==> config.mk <==
export PLATFORM = asap7
export DESIGN_NAME = serial_add_ctrl_flat
export DESIGN_NICKNAME = d
export VERILOG_FILES = /design/src/rtl/adder_pkg.sv /design/src/rtl/serial_add_ctrl_if.sv /design/src/rtl/full_adder.sv /design/src/rtl/serial_add_ctrl.sv /design/src/flat_wrapper.sv
export SDC_FILE = /design/constraint.sdc
export NUM_CORES = 1
export LEC_CHECK = 0
export BUFFER_PORTS_ARGS = -buffer_cell BUFx2_ASAP7_75t_R
export CELL_PAD_IN_SITES_DETAIL_PLACEMENT = 1
export CELL_PAD_IN_SITES_GLOBAL_PLACEMENT = 2
export CORE_UTILIZATION = 40
export CORNER = BC
export CTS_CLUSTER_DIAMETER = 40
export DETAILED_ROUTE_END_ITERATION = 10
export PLACE_DENSITY = 0.94
export SETUP_SLACK_MARGIN = 15.0
export SLEW_MARGIN = 5
export SYNTH_ARGS = -nofsm -noshare
export SYNTH_HDL_FRONTEND = slang
export SYNTH_SLANG_ARGS = --single-unit
export TNS_END_PERCENT = 1
==> constraint.sdc <==
# times in ps, capacitances in fF
create_clock -name clk -period 403 [get_ports clk]
set_clock_uncertainty 20 [all_clocks]
set_input_delay 40.3 -clock clk [delete_from_list [all_inputs] [get_ports clk]]
set_output_delay 40.3 -clock clk [all_outputs]
set_load 1 [all_outputs]
==> src/rtl/adder_pkg.sv <==
// Shared types for the serial adder family: the controller state encoding
// and the default operand width.
package adder_pkg;

  localparam int ADD_WIDTH = 16;

  typedef enum logic [1:0] {
    IDLE = 2'd0,
    RUN  = 2'd1,
    DONE = 2'd2
  } add_state_t;

endpackage

==> src/rtl/serial_add_ctrl_if.sv <==
// Start/busy/done handshake and operand/result bus of the bit-serial adder.
// Ovf exists only when SERIAL_ADD_OVF_EN is defined.
interface serial_add_ctrl_if #(parameter int WIDTH = adder_pkg::ADD_WIDTH);
  logic             start;
  logic [WIDTH-1:0] A;
  logic [WIDTH-1:0] B;
  logic             Cin;
  logic             busy;
  logic             done;
  logic [WIDTH-1:0] Sum;
  logic             Cout;
`ifdef SERIAL_ADD_OVF_EN
  logic             Ovf;

  modport master (output start, A, B, Cin, input busy, done, Sum, Cout, Ovf);
  modport slave  (input start, A, B, Cin, output busy, done, Sum, Cout, Ovf);
`else
  modport master (output start, A, B, Cin, input busy, done, Sum, Cout);
  modport slave  (input start, A, B, Cin, output busy, done, Sum, Cout);
`endif
endinterface

==> src/rtl/full_adder.sv <==
// Single-bit full adder cell shared by the serial adder datapath.
module full_adder (
  input  logic X,
  input  logic Y,
  input  logic Cin,
  output logic Sum,
  output logic Cout
);
  assign Sum  = X ^ Y ^ Cin;
  assign Cout = (X & Y) | (Cin & (X ^ Y));
endmodule

==> src/rtl/serial_add_ctrl.sv <==
// Bit-serial adder sequencer: one shared full adder, one bit per cycle, LSB first.
// Optional signed-overflow output enabled by defining SERIAL_ADD_OVF_EN.
module serial_add_ctrl
  import adder_pkg::*;
#(
  parameter int WIDTH = ADD_WIDTH
) (
  input  logic            clk,
  input  logic            rst_n,
  serial_add_ctrl_if.slave bus
);

  localparam int CW = $clog2(WIDTH);

  add_state_t       state, state_nxt;
  logic [WIDTH-1:0] a_sr, b_sr, sum_r;
  logic             carry, cout_r;
  logic [CW-1:0]    cnt;
  logic             fa_s, fa_c;
  logic             accept, last;

  full_adder u_fa (
    .X    (a_sr[0]),
    .Y    (b_sr[0]),
    .Cin  (carry),
    .Sum  (fa_s),
    .Cout (fa_c)
  );

  // start is only honoured outside RUN; DONE accepts it for back-to-back adds
  assign accept = bus.start && (state != RUN);
  assign last   = (state == RUN) && (cnt == CW'(WIDTH-1));

  always_ff @(posedge clk or negedge rst_n) begin
    if (!rst_n) state <= IDLE;
    else        state <= state_nxt;
  end

  always_comb begin
    state_nxt = state;
    case (state)
      IDLE:    if (bus.start) state_nxt = RUN;
      RUN:     if (last)      state_nxt = DONE;
      DONE:    state_nxt = bus.start ? RUN : IDLE;
      default: state_nxt = IDLE;
    endcase
  end

  always_ff @(posedge clk or negedge rst_n) begin
    if (!rst_n) begin
      a_sr   <= '0;
      b_sr   <= '0;
      sum_r  <= '0;
      carry  <= 1'b0;
      cout_r <= 1'b0;
      cnt    <= '0;
    end else if (accept) begin
      a_sr  <= bus.A;
      b_sr  <= bus.B;
      carry <= bus.Cin;
      cnt   <= '0;
    end else if (state == RUN) begin
      a_sr   <= a_sr >> 1;
      b_sr   <= b_sr >> 1;
      sum_r  <= {fa_s, sum_r[WIDTH-1:1]};
      carry  <= fa_c;
      cout_r <= fa_c;
      if (!last) cnt <= cnt + 1'b1;
    end
  end

`ifdef SERIAL_ADD_OVF_EN
  logic ovf_r;

  // On the MSB step, carry holds the carry into the MSB and fa_c the carry out
  always_ff @(posedge clk or negedge rst_n) begin
    if (!rst_n)      ovf_r <= 1'b0;
    else if (accept) ovf_r <= 1'b0;
    else if (last)   ovf_r <= carry ^ fa_c;
  end

  assign bus.Ovf = ovf_r;
`endif

  assign bus.busy = (state == RUN);
  assign bus.done = (state == DONE);
  assign bus.Sum  = sum_r;
  assign bus.Cout = cout_r;

endmodule
==> src/flat_wrapper.sv <==
// flat-port wrapper written by rule: the top's interface ports become plain ports
module serial_add_ctrl_flat import adder_pkg::*;
#(
  parameter int WIDTH = ADD_WIDTH
)
  (clk, rst_n, bus_start, bus_A, bus_B, bus_Cin, bus_busy, bus_done, bus_Sum, bus_Cout);
  serial_add_ctrl_if #(.WIDTH(WIDTH)) bus_i ();
  input  logic clk;
  input  logic rst_n;
  input wire logic [$bits(bus_i.start)-1:0] bus_start;
  input wire logic [$bits(bus_i.A)-1:0] bus_A;
  input wire logic [$bits(bus_i.B)-1:0] bus_B;
  input wire logic [$bits(bus_i.Cin)-1:0] bus_Cin;
  output wire logic [$bits(bus_i.busy)-1:0] bus_busy;
  output wire logic [$bits(bus_i.done)-1:0] bus_done;
  output wire logic [$bits(bus_i.Sum)-1:0] bus_Sum;
  output wire logic [$bits(bus_i.Cout)-1:0] bus_Cout;
  assign bus_i.start = bus_start;
  assign bus_i.A = bus_A;
  assign bus_i.B = bus_B;
  assign bus_i.Cin = bus_Cin;
  assign bus_busy = bus_i.busy;
  assign bus_done = bus_i.done;
  assign bus_Sum = bus_i.Sum;
  assign bus_Cout = bus_i.Cout;
  serial_add_ctrl #(.WIDTH(WIDTH)) u_core (.clk(clk), .rst_n(rst_n), .bus(bus_i));
endmodule
==> reports/metrics.yaml <==
grt_max_degree: 70
wl_per_cell_um: 1.67
yosysSeqAreaShare: 0.503
cp-start-kind: "flop"
place.gp.congestion: 0.517
async_reset_ff_frac: 1.00
pwr-share-seq: 0.425
cap_violations: 0
start_util: 0.414
status: "complete, no violations"
cts_tree: "done"
hold_start: "bus_B[15]"
die_h_um: 12.3
highest_layer: "M5"
drv_slew: 0
clk_pin_slew_ps: 34
yosys_most_used_dff: "DFFASRHQNx1"
leakagePower_uw: 0.0225
clkPwrFrac: 0.096
place_area_um2: 48.8
critPathKind: "flop to output port"
grt_pass1_vias: 2943
clk_path_buf_depth: 2
final_common_cell: "BUFx2"
r2r_start: "u_core.state[0]"
layout-drive-gt1-share: 0.366
critPathCaptureType: "output port"
avgSynthCellArea_um2: 0.147
detail_route.wirelength_um: 819
yosys_warnings: 1
place_ws_ps: 133
drt_iter0_markers: 162
worstMarginPinSlew_ps: 219
cts.sinks: 56
p_sw_uw: 354
grt_overflow: 0
critPathLaunch: "u_core.state[0]"
tns_ps: 0
worstPathArrival_ps: 264
cts_made_buffers: 5
drtPass1Iterations: 4
synthCells: 288
clock_latency_ps: 45
io_buffers: 54
placementRows: 37
holdWs_ps: 6.27
syn_area_um2: 42.2
hold_viol: 0
via_per_inst: 6.22
layout_common_cells: "92 x BUFx2, 56 x DFFASRHQNx1, 56 x TIEHIx1"
dieArea_um2: 151
syn_to_final_growth_pct: 22.6
ys_ff_latch: 56
slew_headroom: 0.317
vias: 3040
fin_area_um2: 51.7
nets: 451
worstPathRequired_ps: 343
core_um2: 102
ys_types: 28
worstPathMaxFanout: 35
wl_m3_um: 401
die-width_um: 12.3
p_per_area_mw_per_mm2: 19700
peakVddDrop_mv: 4.77
grt_use_total: 0.0692
grt_pass1_wl_um: 1360
timing.fmax_mhz: 3080
io_pins: 55
p_int_uw: 667
min_period_over_period: 0.805
antenna_left: 0
drcViolationCount: 0
wirelength_m2_um: 302
cts-root-buf: "BUFx2"
fin_crit_ps: 324
diodes: 0
dp_hpwl_um: 523
setup_violations: 0
switching_share: 0.347
timing.final.ws_setup_ps: 78.5
wl_m4_um: 66
rsz0062_at_grt: "no"
pwr-share-comb: 0.479
hold_path.class: "input pin to flop"
finalPower_uw: 1020
cts_setup_buffers: 0
htree_levels: 2
## metrics by stage
step / std cells / util
final: 489 / 0.508
after CTS: 488 / 0.507
after detailed placement: 450 / 0.479
after global placement: 450 / 0.479
after global routing: 489 / 0.508
after floorplan: 343 / -
## layout make-up
type                       instances  area, µm²
tap                               74       2.16
fill                             734       50.2
multi-input combinational        151       16.3
clock buffer                       8      0.685
tie                               56       2.45
timing repair buffer              87       6.37
sequential                        56       21.2
inverter                          57       2.57
## per-layer routing
metal | vias up | global-route usage
M1 | 1157 | -
M2 | 1653 | 0.155
M3 | 181 | 0.137
M4 | 49 | 0.0170
M5 | 0 | 0.0313
M6 | 0 | 0
M7 | - | 0
## cells in the mapped netlist (all sizes together) (2+ instances only)
| library cell | count | area [µm²] |
|---|---|---|
| NOR2 | 35 | 3.06 |
| OR4 | 2 | 0.204 |
| OA211 | 2 | 0.233 |
| AO21 | 2 | 0.175 |
| AND3 | 2 | 0.175 |
| OA21 | 48 | 4.90 |
| OR3 | 17 | 1.49 |
| NAND2 | 3 | 0.321 |
| AO221 | 30 | 4.37 |
| INV | 57 | 2.57 |
| DFFASRHQN | 56 | 21.2 |
| AOI211 | 2 | 0.350 |
| BUF | 23 | 2.07 |
## what timing repair did
action,4_1_cts,5_1_grt
setup endpoints to repair,0,0
resized for setup,0,0
endpoints found under the hold margin,30,1
hold buffers,30,1
## critical path: stages (launching register included)
cell and delay, ps:
DFFASRHQNx1 50, INVx2 36, NAND2x2 62, INVx3 34
BUFx2 25
## cells by family (layout without fill, tap and decap cells)
logic type	count (synthesis)	count (layout)	synth area share
compound gates	87	87	0.247
fa+ha+maj	1	1	0.00484
buf+inv	80	152	0.110
flops	56	56	0.503
other cells	1	56	0.00104
simple gates	63	63	0.134
## worst paths after layout
check	to	slack, ps	cells after the start
max	bus_busy	79	4
min	u_core.b_sr[15]	6	4
max reg2reg	u_core.bus.Sum[7]	152	4
min reg2reg	u_core.bus.Sum[15]	21	1
max in group asynchronous	u_core.a_sr[4]	316	1
min in group asynchronous	u_core.bus.Sum[10]	8	1
## power by group through the flow
stage	combinational [µW]	sequential, µW	clock (µW)
global route	515	441	107
global placement	478	441	0
CTS	492	435	99.8
floorplan	422	434	0
detailed placement	484	442	0
finish	489	434	98.3
## flip-flops by register name (all words and copies together) (netlist names)
name	flops
u_core.cnt	4
u_core.state	2
u_core.a_sr	16
u_core.bus.Sum	16
u_core.bus.Cout	1
u_core.b_sr	16
u_core.carry	1
Note: power is estimated with default switching activity, not from simulation.
